==> src/rtl/i2c_target.sv <==
// I2C target endpoint: answers one fixed 7-bit address, receives write bytes and
// returns read bytes supplied by the client. SDA is open-drain; SCL is never driven.
`timescale 1ns/1ps
module i2c_target #(
    parameter logic [6:0] ADDR = 7'b1101011
) (
    input  logic       clk,
    input  logic       rst_n,
    input  logic       scl_in,
    input  logic       sda_in,
    output logic       sda_out,
    input  logic [7:0] tx_data,
    output logic [7:0] rx_data,
    output logic       rx_valid,
    output logic       tx_req,
    output logic       busy,
    output logic       rw
);

    typedef enum logic [2:0] {
        S_IDLE,
        S_ADDR,
        S_ADDR_ACK,
        S_RX_DATA,
        S_RX_ACK,
        S_TX_DATA,
        S_TX_ACK,
        S_WAIT_STOP
    } state_t;

    state_t      r_state, w_state_nxt;

    logic        r_scl_s1, r_scl_s2, r_scl_d;
    logic        r_sda_s1, r_sda_s2, r_sda_d;

    logic [7:0]  r_shift,    w_shift_nxt;
    logic [2:0]  r_bitcnt,   w_bitcnt_nxt;
    logic        r_phase,    w_phase_nxt;
    logic        r_sda_out,  w_sda_nxt;
    logic [7:0]  r_rx_data,  w_rx_data_nxt;
    logic        r_rx_valid, w_rx_valid_nxt;
    logic        r_tx_req,   w_tx_req_nxt;
    logic        r_busy,     w_busy_nxt;
    logic        r_rw,       w_rw_nxt;

    logic        w_scl_rise, w_scl_fall, w_start, w_stop;
    logic [7:0]  w_byte;
    logic        w_last_bit, w_match;

    always_ff @(posedge clk or negedge rst_n) begin
        if (!rst_n) begin
            r_scl_s1 <= 1'b1;
            r_scl_s2 <= 1'b1;
            r_scl_d  <= 1'b1;
            r_sda_s1 <= 1'b1;
            r_sda_s2 <= 1'b1;
            r_sda_d  <= 1'b1;
        end else begin
            r_scl_s1 <= scl_in;
            r_scl_s2 <= r_scl_s1;
            r_scl_d  <= r_scl_s2;
            r_sda_s1 <= sda_in;
            r_sda_s2 <= r_sda_s1;
            r_sda_d  <= r_sda_s2;
        end
    end

    assign w_scl_rise = r_scl_s2 & ~r_scl_d;
    assign w_scl_fall = ~r_scl_s2 & r_scl_d;
    assign w_start    = r_scl_s2 & r_scl_d & r_sda_d & ~r_sda_s2;
    assign w_stop     = r_scl_s2 & r_scl_d & ~r_sda_d & r_sda_s2;
    assign w_byte     = {r_shift[6:0], r_sda_s2};
    assign w_last_bit = (r_bitcnt == 3'd7);
    assign w_match    = (w_byte[7:1] == ADDR);

    always_ff @(posedge clk or negedge rst_n) begin
        if (!rst_n) r_state <= S_IDLE;
        else        r_state <= w_state_nxt;
    end

    // START/STOP override any SCL edge seen in the same cycle.
    always_comb begin
        w_state_nxt = r_state;
        if (w_start) begin
            w_state_nxt = S_ADDR;
        end else if (w_stop) begin
            w_state_nxt = S_IDLE;
        end else begin
            case (r_state)
                S_ADDR: begin
                    if (w_scl_rise && w_last_bit) begin
                        if (w_match) w_state_nxt = S_ADDR_ACK;
                        else         w_state_nxt = S_WAIT_STOP;
                    end
                end
                S_ADDR_ACK: begin
                    if (w_scl_fall && r_phase) begin
                        if (r_rw) w_state_nxt = S_TX_DATA;
                        else      w_state_nxt = S_RX_DATA;
                    end
                end
                S_RX_DATA: if (w_scl_rise && w_last_bit) w_state_nxt = S_RX_ACK;
                S_RX_ACK:  if (w_scl_fall && r_phase)    w_state_nxt = S_RX_DATA;
                S_TX_DATA: if (w_scl_fall && r_bitcnt == 3'd0) w_state_nxt = S_TX_ACK;
                S_TX_ACK: begin
                    if (w_scl_rise && r_sda_s2)     w_state_nxt = S_WAIT_STOP;
                    else if (w_scl_fall && r_phase) w_state_nxt = S_TX_DATA;
                end
                default: ;
            endcase
        end
    end

    always_comb begin
        w_sda_nxt      = r_sda_out;
        w_shift_nxt    = r_shift;
        w_bitcnt_nxt   = r_bitcnt;
        w_phase_nxt    = r_phase;
        w_rx_data_nxt  = r_rx_data;
        w_rx_valid_nxt = 1'b0;
        w_tx_req_nxt   = 1'b0;
        w_busy_nxt     = r_busy;
        w_rw_nxt       = r_rw;
        if (w_start) begin
            w_sda_nxt    = 1'b1;
            w_bitcnt_nxt = '0;
            w_shift_nxt  = '0;
            w_phase_nxt  = 1'b0;
            w_busy_nxt   = 1'b0;
        end else if (w_stop) begin
            w_sda_nxt   = 1'b1;
            w_phase_nxt = 1'b0;
            w_busy_nxt  = 1'b0;
        end else begin
            case (r_state)
                S_ADDR: begin
                    if (w_scl_rise) begin
                        w_shift_nxt  = w_byte;
                        w_bitcnt_nxt = r_bitcnt + 3'd1;
                        if (w_last_bit && w_match) begin
                            w_rw_nxt    = w_byte[0];
                            w_busy_nxt  = 1'b1;
                            w_phase_nxt = 1'b0;
                        end
                    end
                end
                S_ADDR_ACK: begin
                    if (w_scl_fall) begin
                        if (!r_phase) begin
                            w_sda_nxt   = 1'b0;
                            w_phase_nxt = 1'b1;
                        end else if (r_rw) begin
                            w_shift_nxt  = tx_data;
                            w_tx_req_nxt = 1'b1;
                            w_sda_nxt    = tx_data[7];
                            w_bitcnt_nxt = '0;
                        end else begin
                            w_sda_nxt    = 1'b1;
                            w_bitcnt_nxt = '0;
                        end
                    end
                end
                S_RX_DATA: begin
                    if (w_scl_rise) begin
                        w_shift_nxt  = w_byte;
                        w_bitcnt_nxt = r_bitcnt + 3'd1;
                        if (w_last_bit) begin
                            w_rx_data_nxt  = w_byte;
                            w_rx_valid_nxt = 1'b1;
                            w_phase_nxt    = 1'b0;
                        end
                    end
                end
                S_RX_ACK: begin
                    if (w_scl_fall) begin
                        w_sda_nxt   = r_phase;
                        w_phase_nxt = 1'b1;
                    end
                end
                // Bit counter advances on rise; wrapping to 0 marks the byte as fully clocked out.
                S_TX_DATA: begin
                    if (w_scl_rise) begin
                        w_bitcnt_nxt = r_bitcnt + 3'd1;
                    end else if (w_scl_fall) begin
                        if (r_bitcnt == 3'd0) begin
                            w_sda_nxt   = 1'b1;
                            w_phase_nxt = 1'b0;
                        end else begin
                            w_shift_nxt = {r_shift[6:0], 1'b0};
                            w_sda_nxt   = r_shift[6];
                        end
                    end
                end
                S_TX_ACK: begin
                    if (w_scl_rise) begin
                        w_phase_nxt = ~r_sda_s2;
                    end else if (w_scl_fall && r_phase) begin
                        w_shift_nxt  = tx_data;
                        w_tx_req_nxt = 1'b1;
                        w_sda_nxt    = tx_data[7];
                        w_bitcnt_nxt = '0;
                    end
                end
                S_WAIT_STOP: w_sda_nxt = 1'b1;
                default: ;
            endcase
        end
    end

    always_ff @(posedge clk or negedge rst_n) begin
        if (!rst_n) begin
            r_sda_out  <= 1'b1;
            r_shift    <= '0;
            r_bitcnt   <= '0;
            r_phase    <= 1'b0;
            r_rx_data  <= '0;
            r_rx_valid <= 1'b0;
            r_tx_req   <= 1'b0;
            r_busy     <= 1'b0;
            r_rw       <= 1'b0;
        end else begin
            r_sda_out  <= w_sda_nxt;
            r_shift    <= w_shift_nxt;
            r_bitcnt   <= w_bitcnt_nxt;
            r_phase    <= w_phase_nxt;
            r_rx_data  <= w_rx_data_nxt;
            r_rx_valid <= w_rx_valid_nxt;
            r_tx_req   <= w_tx_req_nxt;
            r_busy     <= w_busy_nxt;
            r_rw       <= w_rw_nxt;
        end
    end

    assign sda_out  = r_sda_out;
    assign rx_data  = r_rx_data;
    assign rx_valid = r_rx_valid;
    assign tx_req   = r_tx_req;
    assign busy     = r_busy;
    assign rw       = r_rw;

endmodule
==> config.mk <==
export PLATFORM = asap7
export DESIGN_NAME = i2c_target
export DESIGN_NICKNAME = d
export VERILOG_FILES = /design/src/rtl/i2c_target.sv
export SDC_FILE = /design/constraint.sdc
export NUM_CORES = 1
export LEC_CHECK = 0
export ABC_AREA = 1
export BUFFER_PORTS_ARGS = -buffer_cell BUFx2_ASAP7_75t_R
export CORE_MARGIN = 2
export CORE_UTILIZATION = 30
export CORNER = TC
export CTS_CLUSTER_DIAMETER = 25
export DETAILED_ROUTE_END_ITERATION = 16
export PLACE_DENSITY = 0.58
export RECOVER_POWER = 25
export SETUP_SLACK_MARGIN = 2.0
export SKIP_CTS_REPAIR_TIMING = 1
export SYNTH_ARGS = -nofsm -noshare
export SYNTH_HDL_FRONTEND = slang
export SYNTH_SLANG_ARGS = --single-unit
==> constraint.sdc <==
# times in ps, capacitances in fF
create_clock -name clk -period 380 [get_ports clk]
set_input_delay 57 -clock clk [delete_from_list [all_inputs] [get_ports clk]]
set_output_delay 57 -clock clk [all_outputs]
set_load 5 [all_outputs]
### Word level (Yosys, flattened, before mapping)

Cells that the tools add are included.

* bits in registers: 33
* bits in latches: 0
* memory bits (writable): 0
* bits in read-only memories: 0
* bits of input ports: 12
* memories: 0

* $add $sub $neg: 1
* multiply operators: 0
* div/mod/pow operators: 0
* order comparisons: 0
* eq/ne operators: 39
* shift-type cells: 0
* mux-type cells: 74
* bitwise gates (word level): 13
* reductions and logical operators: 25

Operators with widths (count)
* $mux 7: 11
* $ne 4x4->1 const B: 17
* $mux 3: 18
* $mux 1: 39
* $pmux 7 s4: 1
* $ne 3x3->1 const B: 8
* $reduce_and 7->1: 3
* $pmux 3 s6: 1
* $eq 3x3->1 const B: 5
* $reduce_bool 7->1: 2
* $reduce_and 11->1: 1
* $pmux 1 s5: 2
* $reduce_and 10->1: 1
* $reduce_and 5->1: 2
* $pmux 3 s3: 1
* $reduce_bool 3->1: 3
* $reduce_bool 8->1: 1
* $and 1x1->1: 7
* $eq 7x7->1 const B: 1
* $eq 3x2->1 const B: 2
* $ne 3x1->1 const B: 2
* $not 1->1: 6
* $logic_and 1x1->1: 5
* $ne 5x5->1 const B: 1
* other kinds (11): 12

### Logic depth before layout (Yosys ltp)

Gate-level depths: netlist (run 1).

* word-level depth: 8
* gate-level depth with buffers: 10
* depth with buffers taken out: 9

### Worst setup path before layout (run 1)

Ideal clock, no wire load.

* kind: register to register
* from: register r_sda_s2
* to: register r_shift[0]
* setup time: 23.2 ps
* data arrival time: 282.0 ps
* data required time: 356.8 ps
* setup slack: 74.8 ps
* stages on the path, launching flop included: 9
* buffers on the path: 1
* cell sequence: DFFASRHQNx1 NAND2x1 NOR2x1 NOR2x1 AOI21x1 NAND2x2 BUFx4f OAI21x1 NAND2x1

* word-level cells in the longest chain between the ends: 4
* elaborated cells between the ends (all ways): 19
* classes of those cells: 10 x eq/ne; 4 x mux; 3 x bitwise; 2 x reduce/logical

RTL lines
* start, declared: RTL line 34 `logic r_sda_s1, r_sda_s2, r_sda_d;`
* start signal, assigned: RTL line 63 `r_sda_s2 <= r_sda_s1;`
* $not 1->1 / $mux 7 (equally long branches): RTL line 70, 137, 164
* $and 1x1->1 / $pmux 7 s4 (equally long branches): RTL line 70, 135
* $ne 3x3->1 (no source line) (tied with other cells)
* $reduce_and 11->1 (no source line) / $mux 7 (equally long branches)
* end signal, assigned: RTL line 223 `r_shift <= w_shift_nxt;`
* end, declared: RTL line 36 `logic [7:0] r_shift, w_shift_nxt;`

Parallel ways exist; a longest one is shown, timed or not. The select of a mux whose other input is x is not followed.
A chain may end at the register's enable or synchronous reset.

### Worst setup path in the final report (run 1)

* from: register r_scl_s2
* to: register r_shift[1]

* word-level cells in the longest chain between the ends: 5
* elaborated cells between the ends (all ways): 22
* classes of those cells: 10 x eq/ne; 1 x mux; 8 x bitwise; 3 x reduce/logical

RTL lines
* start, declared: RTL line 33 `logic r_scl_s1, r_scl_s2, r_scl_d;`
* start signal, assigned: RTL line 60 `r_scl_s2 <= r_scl_s1;`
* $and 1x1->1 / $not 1->1 (equally long branches): RTL line 70, 71, 69
* $and 1x1->1 (on tied branches): RTL line 70, 69, 71
* $and 1x1->1 (tied with other cells): RTL line 70 `assign w_start = r_scl_s2 & r_scl_d & r_sda_d & ~r_sda_s2;`
* $ne 3x3->1 (no source line) (tied with other cells)
* $reduce_and 11->1 (no source line)

Parallel ways exist; a longest one is shown, timed or not.

==> impl_metrics.py, run 1 <==
metrics = {
    "layout": {
        "utilization": 0.3569,
        "nNetsFinal": 379,
        "layout_commonest_cell": "NAND2x1",
        "regArea_sq_um": 12.51,
        "area_delta_synth_final_pct": 16.59,
        "layout-drive-gt1-share": 0.1821,
        "n_antenna_cell": 0,
        "multiInputGateArea_sq_um": 22.00,
        "n_fill_cell": 629,
        "layout_common_cells": "55 x NAND2x1, 46 x INVx1, 42 x NOR2x1",
    },
    "critical_path": {
        "r2r_start": "r_scl_s2",
        "cp-start-kind": "register",
        "arrival_ps": 368,
        "rr_worst_depth": 9,
        "worstSetupPathType": "reg -> reg",
        "cp-startpoint": "r_scl_s2",
        "worst-r2r-setup-slack_ps": 49,
        "end_kind": "register",
        "worstPathMaxFanout": 10,
        "reg2reg_to": "r_shift[1]",
        "required_ps": 417,
    },
    "routing": {
        "num_vias": 2640,
        "drt_wl_total_um": 747,
        "firstDrtPassIters": 4,
        "dr_wl_m4_um": 47,
        "wl_m2_um": 309,
        "route.m3.wl_um": 361,
        "via_per_inst": 5.867,
        "wire_per_inst_um": 1.660,
        "dr.first_iter.drc_count": 35,
        "ant_nets": 0,
        "drc": 0,
    },
    "sta": {
        "fin_skew_ps": 3.773,
        "rsz0062_at_grt": "no",
        "min_period_ps": 331.2,
        "max_slew_margin": 0.6840,
        "setup_violations": 0,
        "final-max-slew-violation-count": 0,
        "finalSetupTns_ps": 0,
        "worst_pin_slew_ps": 101.1,
        "whs_ps": 8.153,
        "setup_ws_ps": 48.83,
        "finalHoldViolations": 0,
        "fmax_mhz": 3020,
        "post-route-period-util": 0.8715,
    },
    "outcome": {
        "status": "completed",
    },
    "floorplan": {
        "start_util": 0.3061,
        "die_area_sq_um": 232.1,
        "die_x_um": 15.24,
        "rows": 41,
        "io_pins": 25,
        "die_h_um": 15.24,
        "coreArea_sq_um": 123.7,
    },
    "place": {
        "pre_cts_slack_ps": 50.91,
        "dp_hpwl_um": 619.7,
        "gp_congestion": 0.5840,
        "io_buffers": 24,
    },
    "synthesis": {
        "ys_warn_count": 1,
        "syn_area_per_cell_sq_um": 0.1258,
        "synth_top_area_share": 0.3303,
        "yosysSeqAreaShare": 0.3303,
        "syn_inst": 301,
        "async_flop_share": 1.000,
        "synth_cell_types": 31,
        "syn_area_sq_um": 37.88,
        "yosys_register_bits": 33,
        "synth.area.top_cells": "DFFASRHQNx1 33%, NAND2x1 13%, NOR2x1 9.7%",
        "synth_flop_cell": "DFFASRHQNx1",
        "yosys.area.top_type": "DFFASRHQNx1",
    },
    "pwr": {
        "powerDensity_nw_per_um2": 15130,
        "power_w": 0.0006682,
        "ir_drop_mv": 4.391,
        "p_leak_nw": 28.44,
    },
    "clocking": {
        "cts_tree": "built",
        "cts.sinks": 33,
        "clk_latency_ps": 56,
        "htreeDepth": 2,
        "cts.reportedPaths.clkPinSlew_ps": 22,
        "cts_buffers": 5,
        "cts_buffer_depth": 2,
        "cts_root_buf": "BUFx4",
    },
    "grt": {
        "first_global_vias": 2499,
        "grt_start_max_net_pins": 20,
        "gr-total-overflow": 0,
        "grt_pass1_wl_mm": 1.211,
        "track_usage": 0.04032,
    },
    "worst_hold_path": {
        "hold_path_class": "in -> async",
    },
    "job": {
        "maxCapViolations": 0,
    },
}
==> layer usage <==
metal | global-route usage | vias up | share of wire
M1 | - | 1059 | -
M2 | 0.09465 | 1454 | 0.41
M3 | 0.07999 | 107 | 0.48
M4 | 0.008881 | 20 | 0.063
M5 | 0.01236 | 0 | 0.037
M6 | 0 | 0 | 0
M7 | 0 | - | 0
==> sequential cells by signal, summed over array words and instances (netlist names), 3 cells and up <==
name / flops
rx_data: 8
r_shift: 7
r_bitcnt: 3
r_state: 3
==> power breakdown <==
group | switching [W] | leakage, nW | internal (W)
Sequential | 0.0000292 | 5.23 | 0.000111
Clock | 0.0000362 | 0.981 | 0.0000362
Combinational | 0.000299 | 22.2 | 0.000157
Total | 0.000364 | 28.4 | 0.000304
==> synth_stat cells (all sizes together), types with 2 or more instances <==
master / number
OAI22: 2
NAND3: 17
NAND2: 58
AOI21: 16
DFFASRHQN: 33
OA21: 5
OAI21: 27
AND3: 4
AO21: 12
AND4: 3
INV: 52
BUF: 6
AND2: 6
NOR2: 46
AOI22: 2
AO22: 7
==> through the flow <==
stage / cells / instance area, sq um
floorplan: 333 / 39.28
global placement: 440 / 43.19
detailed placement: 440 / 43.19
CTS: 448 / 44.02
global route: 450 / 44.16
finish: 450 / 44.16
==> cells by family after synthesis <==
group / share of synthesized area
AND/OR/NAND/NOR: 0.3610
AO/OA/AOI/OAI: 0.2198
other: 0.001155
buffers and inverters: 0.08776
flip-flops: 0.3303
==> worst max-delay path, cell delays in order, from the launching register on <==
cell and delay, ps:
DFFASRHQNx1 87, NOR2x2 28, INVx1 23, NOR2x1 33, NOR2x1 33, AOI21x1 20
NAND2x2 18, BUFx3 36, OAI21x1 15, NAND2x1 16
==> how the worst max path moves through the flow <==
stage / endpoint / slack (ps) / cells after the start
after floorplan: r_shift[0] / 75 / 8
after global placement: r_shift[1] / 54 / 9
after detailed placement: r_shift[3] / 51 / 9
after CTS: r_shift[2] / 50 / 9
after global routing: r_shift[3] / 38 / 9
final: r_shift[1] / 49 / 9
==> area by class of cell <==
cell class | count | share of cell area
Clock buffer | 7 | 0.01717
Clock inverter | 1 | 0.001651
Inverter | 52 | 0.05612
Multi-Input combinational cell | 209 | 0.4982
Sequential cell | 33 | 0.2833
Tap cell | 82 | 0.05414
Tie cell | 33 | 0.03268
Timing Repair Buffer | 33 | 0.05678
Power figures use the tool's default switching activity.
==> run 2: changes to the inputs <==
- CELL_PAD_IN_SITES_DETAIL_PLACEMENT: unset -> 0
- CELL_PAD_IN_SITES_GLOBAL_PLACEMENT: unset -> 1
- CTS_BUF_LIST: unset -> BUFx4_ASAP7_75t_R BUFx8_ASAP7_75t_R
- PLACE_DENSITY: 0.58 -> 0.67
==> impl_metrics.py, run 2 (same netlist as run 1, synthesis figures left out) <==
metrics = {
    "outcome": {
        "status": "completed",
    },
    "routing": {
        "drc": 0,
        "ant_nets": 0,
        "num_vias": 2590,
        "firstDrtPassIters": 3,
        "via_per_inst": 5.756,
        "drt_wl_total_um": 792,
        "wire_per_inst_um": 1.760,
        "dr.first_iter.drc_count": 27,
    },
    "layout": {
        "layout_commonest_cell": "NAND2x1",
        "layout_common_cells": "55 x NAND2x1, 46 x INVx1, 42 x NOR2x1",
        "utilization": 0.3560,
        "layout-drive-gt1-share": 0.1821,
        "area_delta_synth_final_pct": 16.28,
        "n_antenna_cell": 0,
        "final_area_sq_um": 44.05,
        "nNetsFinal": 379,
        "largest_reg_flops": 8,
    },
    "critical_path": {
        "worstPathMaxFanout": 7,
        "required_ps": 418,
        "end_kind": "register",
        "arrival_ps": 371,
        "worstSetupPathType": "reg -> reg",
        "slowest_stage": "DFFASRHQNx1",
        "path_buf_inv": 1,
        "cp-start-kind": "register",
        "crit_path_max_incr_delay_ps": 96,
        "path_delay_family": "simple AND/OR/NAND/NOR gates",
        "path_cells": "INVx4 -> NOR2x2 -> NAND2x1 -> NOR2x1 -> NAND2x1 -> NAND2x1 -> NOR2x2 -> NAND3x1 -> NAND2x1",
        "worst-r2r-setup-slack_ps": 47,
        "cp_common_cell": "NAND2x1",
    },
    "place": {
        "gp_congestion": 0.5899,
        "placed_cell_area_sq_um": 43.19,
        "dp_hpwl_um": 631,
        "io_buffers": 24,
    },
    "grt": {
        "grt_start_max_net_pins": 34,
        "first_global_vias": 2434,
        "grt_pass1_wl_mm": 1.250,
        "gr-total-overflow": 0,
        "track_usage": 0.04259,
    },
    "clocking": {
        "htreeDepth": 2,
        "cts_buffers": 5,
        "cts.sinks": 33,
        "cts_buffer_depth": 2,
        "cts_tree": "built",
        "cts_root_buf": "BUFx4",
        "clk_latency_ps": 57,
        "cts.reportedPaths.clkPinSlew_ps": 21,
    },
    "pwr": {
        "p_leak_nw": 28.32,
        "powerDensity_nw_per_um2": 15130,
        "ir_drop_mv": 5.170,
    },
    "sta": {
        "max_slew_margin": 0.4967,
        "rsz0062_at_grt": "no",
        "setup_violations": 0,
        "worst_pin_slew_ps": 161.0,
        "finalHoldViolations": 0,
        "fmax_mhz": 3005,
        "fin_skew_ps": 4.122,
        "finalSetupTns_ps": 0,
        "post-route-period-util": 0.8756,
        "final-max-slew-violation-count": 0,
        "min_period_ps": 332.7,
    },
    "floorplan": {
        "io_pins": 25,
        "die_x_um": 15.24,
        "start_util": 0.3061,
        "die_h_um": 15.24,
        "die_area_sq_um": 232.1,
        "rows": 41,
        "coreArea_sq_um": 123.7,
    },
    "worst_hold_path": {
        "hold_path_class": "in -> reg",
    },
    "job": {
        "maxCapViolations": 0,
    },
}
## run 2: report_power, final
| part | switching, W | internal [W] |
|---|---|---|
| registers | 0.0000290 | 0.000111 |
| logic | 0.000302 | 0.000158 |
| clock network | 0.0000395 | 0.0000264 |
| total | 0.000371 | 0.000296 |
## run 2: area by class of cell
cell class | count | area [sq um]
Tie cell | 33 | 1.443
Inverter | 52 | 2.479
Sequential cell | 33 | 12.51
Timing Repair Buffer | 33 | 2.508
Clock buffer | 5 | 0.5103
Fill cell | 656 | 79.69
Clock inverter | 3 | 0.2041
Multi-Input combinational cell | 209 | 22.00
Tap cell | 82 | 2.391
## run 2: stage by stage
| step | worst slack [ps] | hold slack [ps] | instances | power, W |
|---|---|---|---|---|
| floorplan | 74.77 | 30.33 | 333 | 0.0005526 |
| global placement | 53.83 | 47.46 | 440 | 0.0006003 |
| detailed placement | 50.49 | 47.81 | 440 | 0.0006034 |
| CTS | 50.51 | -0.9977 | 448 | 0.0006697 |
| global route | 34.70 | 13.71 | 450 | 0.0006990 |
| finish | 47.27 | 17.07 | 450 | 0.0006662 |
## run 2: worst paths after layout
path / from / end / cells after the start
worst max-delay path: r_state[0] / r_shift[2] / 9
worst min-delay path: sda_in / r_sda_s1 / 2
worst max register to register: r_state[0] / r_shift[2] / 9
worst min register to register: r_scl_s1 / r_scl_s2 / 1
max in group asynchronous: rst_n / r_sda_d / 1
min in group asynchronous: rst_n / rx_valid / 1
## run 2: per-layer routing
metal	global-route usage	part of all wire	routed length [um]
M2	0.09382	0.40	320
M3	0.08942	0.51	404
M4	0.01076	0.054	43
M5	0.01218	0.030	24
M6	0	0	0
M7	0	0	0
==> run 3: changes to the inputs <==
- CTS_BUF_LIST: BUFx4_ASAP7_75t_R BUFx8_ASAP7_75t_R -> unset
- clock period: 380 -> 341 ps (I/O delays scaled with it)
==> impl_metrics.py, run 3 (same netlist as run 1, synthesis figures left out) <==
metrics = {
    "outcome": {
        "status": "completed",
    },
    "layout": {
        "area_delta_synth_final_pct": 17.74,
        "layout_common_cells": "55 x NAND2x1, 46 x INVx1, 42 x NOR2x1",
        "n_antenna_cell": 0,
        "layout-drive-gt1-share": 0.1887,
        "layout_commonest_cell": "NAND2x1",
        "nNetsFinal": 382,
        "largest_reg_flops": 8,
        "final_area_sq_um": 44.60,
        "final_cells": 453,
    },
    "sta": {
        "setup_ws_ps": 24.34,
        "fmax_mhz": 3158,
        "fin_skew_ps": 4.475,
        "setup_violations": 0,
        "rsz0062_at_grt": "no",
        "worst_pin_slew_ps": 110.2,
        "post-route-period-util": 0.9286,
        "final-max-slew-violation-count": 0,
        "whs_ps": 1.605,
        "max_slew_margin": 0.6556,
        "min_period_ps": 316.7,
        "finalHoldViolations": 0,
        "finalSetupTns_ps": 0,
    },
    "grt": {
        "grt_pass1_wl_mm": 1.250,
        "grt_start_max_net_pins": 21,
        "track_usage": 0.04196,
        "gr-total-overflow": 0,
        "first_global_vias": 2523,
    },
    "critical_path": {
        "arrival_ps": 356,
        "crit_path_max_incr_delay_ps": 94,
        "end_kind": "register",
        "worstSetupPathType": "reg -> reg",
        "path_buf_inv": 2,
        "path_cells": "INVx6 -> NOR2x2 -> NAND2x1 -> AND3x1 -> AOI21x1 -> INVx1 -> OAI21x1 -> NAND2x1",
        "worstPathMaxFanout": 9,
        "slowest_stage": "DFFASRHQNx1",
        "cp_common_cell": "NAND2x1",
        "path_delay_family": "simple AND/OR/NAND/NOR gates",
        "cp-start-kind": "register",
        "required_ps": 380,
    },
    "place": {
        "gp_congestion": 0.5898,
        "dp_hpwl_um": 641.6,
        "placed_cells": 443,
        "placed_cell_area_sq_um": 43.45,
        "io_buffers": 24,
        "pre_cts_slack_ps": 23.78,
    },
    "routing": {
        "wire_per_inst_um": 1.709,
        "ant_nets": 0,
        "drt_wl_total_um": 774,
        "dr.first_iter.drc_count": 51,
        "via_per_inst": 5.872,
        "drc": 0,
        "firstDrtPassIters": 4,
        "num_vias": 2660,
    },
    "pwr": {
        "p_leak_nw": 29.16,
        "powerDensity_nw_per_um2": 17310,
        "ir_drop_mv": 3.886,
    },
    "worst_hold_path": {
        "hold_path_class": "in -> async",
    },
    "clocking": {
        "cts.sinks": 33,
        "cts_tree": "built",
        "cts_root_buf": "BUFx4",
        "cts_buffers": 5,
        "cts.reportedPaths.clkPinSlew_ps": 22,
        "cts_buffer_depth": 2,
        "htreeDepth": 2,
        "clk_latency_ps": 57,
    },
    "floorplan": {
        "start_util": 0.3061,
        "die_area_sq_um": 232.1,
        "die_h_um": 15.24,
        "die_x_um": 15.24,
        "coreArea_sq_um": 123.7,
        "rows": 41,
        "io_pins": 25,
    },
    "job": {
        "maxCapViolations": 0,
    },
}
-- run 3: cell count changes in the layout (fill, tap and decap cells not counted), sizes merged --
| cell | previous run | this run |
|---|---|---|
| BUF | 38 | 43 |
| INV | 55 | 53 |
-- run 3: area by class of cell --
type	instances	area (sq um)
flip-flops and latches	33	12.51
clock inverters	1	0.08748
multi-input cells	209	22.00
repair buffers	36	2.770
fillers	659	79.14
inverters	52	2.479
well taps	82	2.391
tie cells	33	1.443
clock buffers	7	0.9185
-- run 3: path summary, 6_finish.rpt --
path / start / to / slack, ps / depth (start not counted)
worst max-delay path: r_sda_s2 / r_bitcnt[0] / 24 / 8
worst min-delay path: rst_n / rx_valid / 2 / 1
worst max register to register: r_sda_s2 / r_bitcnt[0] / 24 / 8
worst min register to register: r_scl_s1 / r_scl_s2 / 47 / 1
max in group asynchronous: rst_n / r_shift[5] / 264 / 2
min in group clk: sda_in / r_sda_s1 / 12 / 2
-- run 3: power breakdown --
group / internal (W) / switching (W) / leakage, nW
clock: 0.0000523 / 0.0000428 / 1.31
sequential: 0.000124 / 0.0000284 / 5.23
combinational: 0.000182 / 0.000342 / 22.6
total: 0.000358 / 0.000414 / 29.2
-- run 3: stage by stage --
stage          power (W)    util
4_1_cts        0.0007754  0.3593
2_1_floorplan  0.0006158       -
3_5_place_dp   0.0006796  0.3511
5_1_grt        0.0008070  0.3604
3_3_place_gp   0.0006779  0.3511
6_report       0.0007721  0.3604
-- run 3: layer usage --
layer	vias to the layer above	global-route usage	wire, um	part of all wire
M1	1065	-	-	-
M2	1463	0.09236	312	0.40
M3	103	0.08536	384	0.50
M4	29	0.01264	46	0.059
M5	0	0.01360	31	0.040
M6	0	0	0	0
M7	-	0	0	0
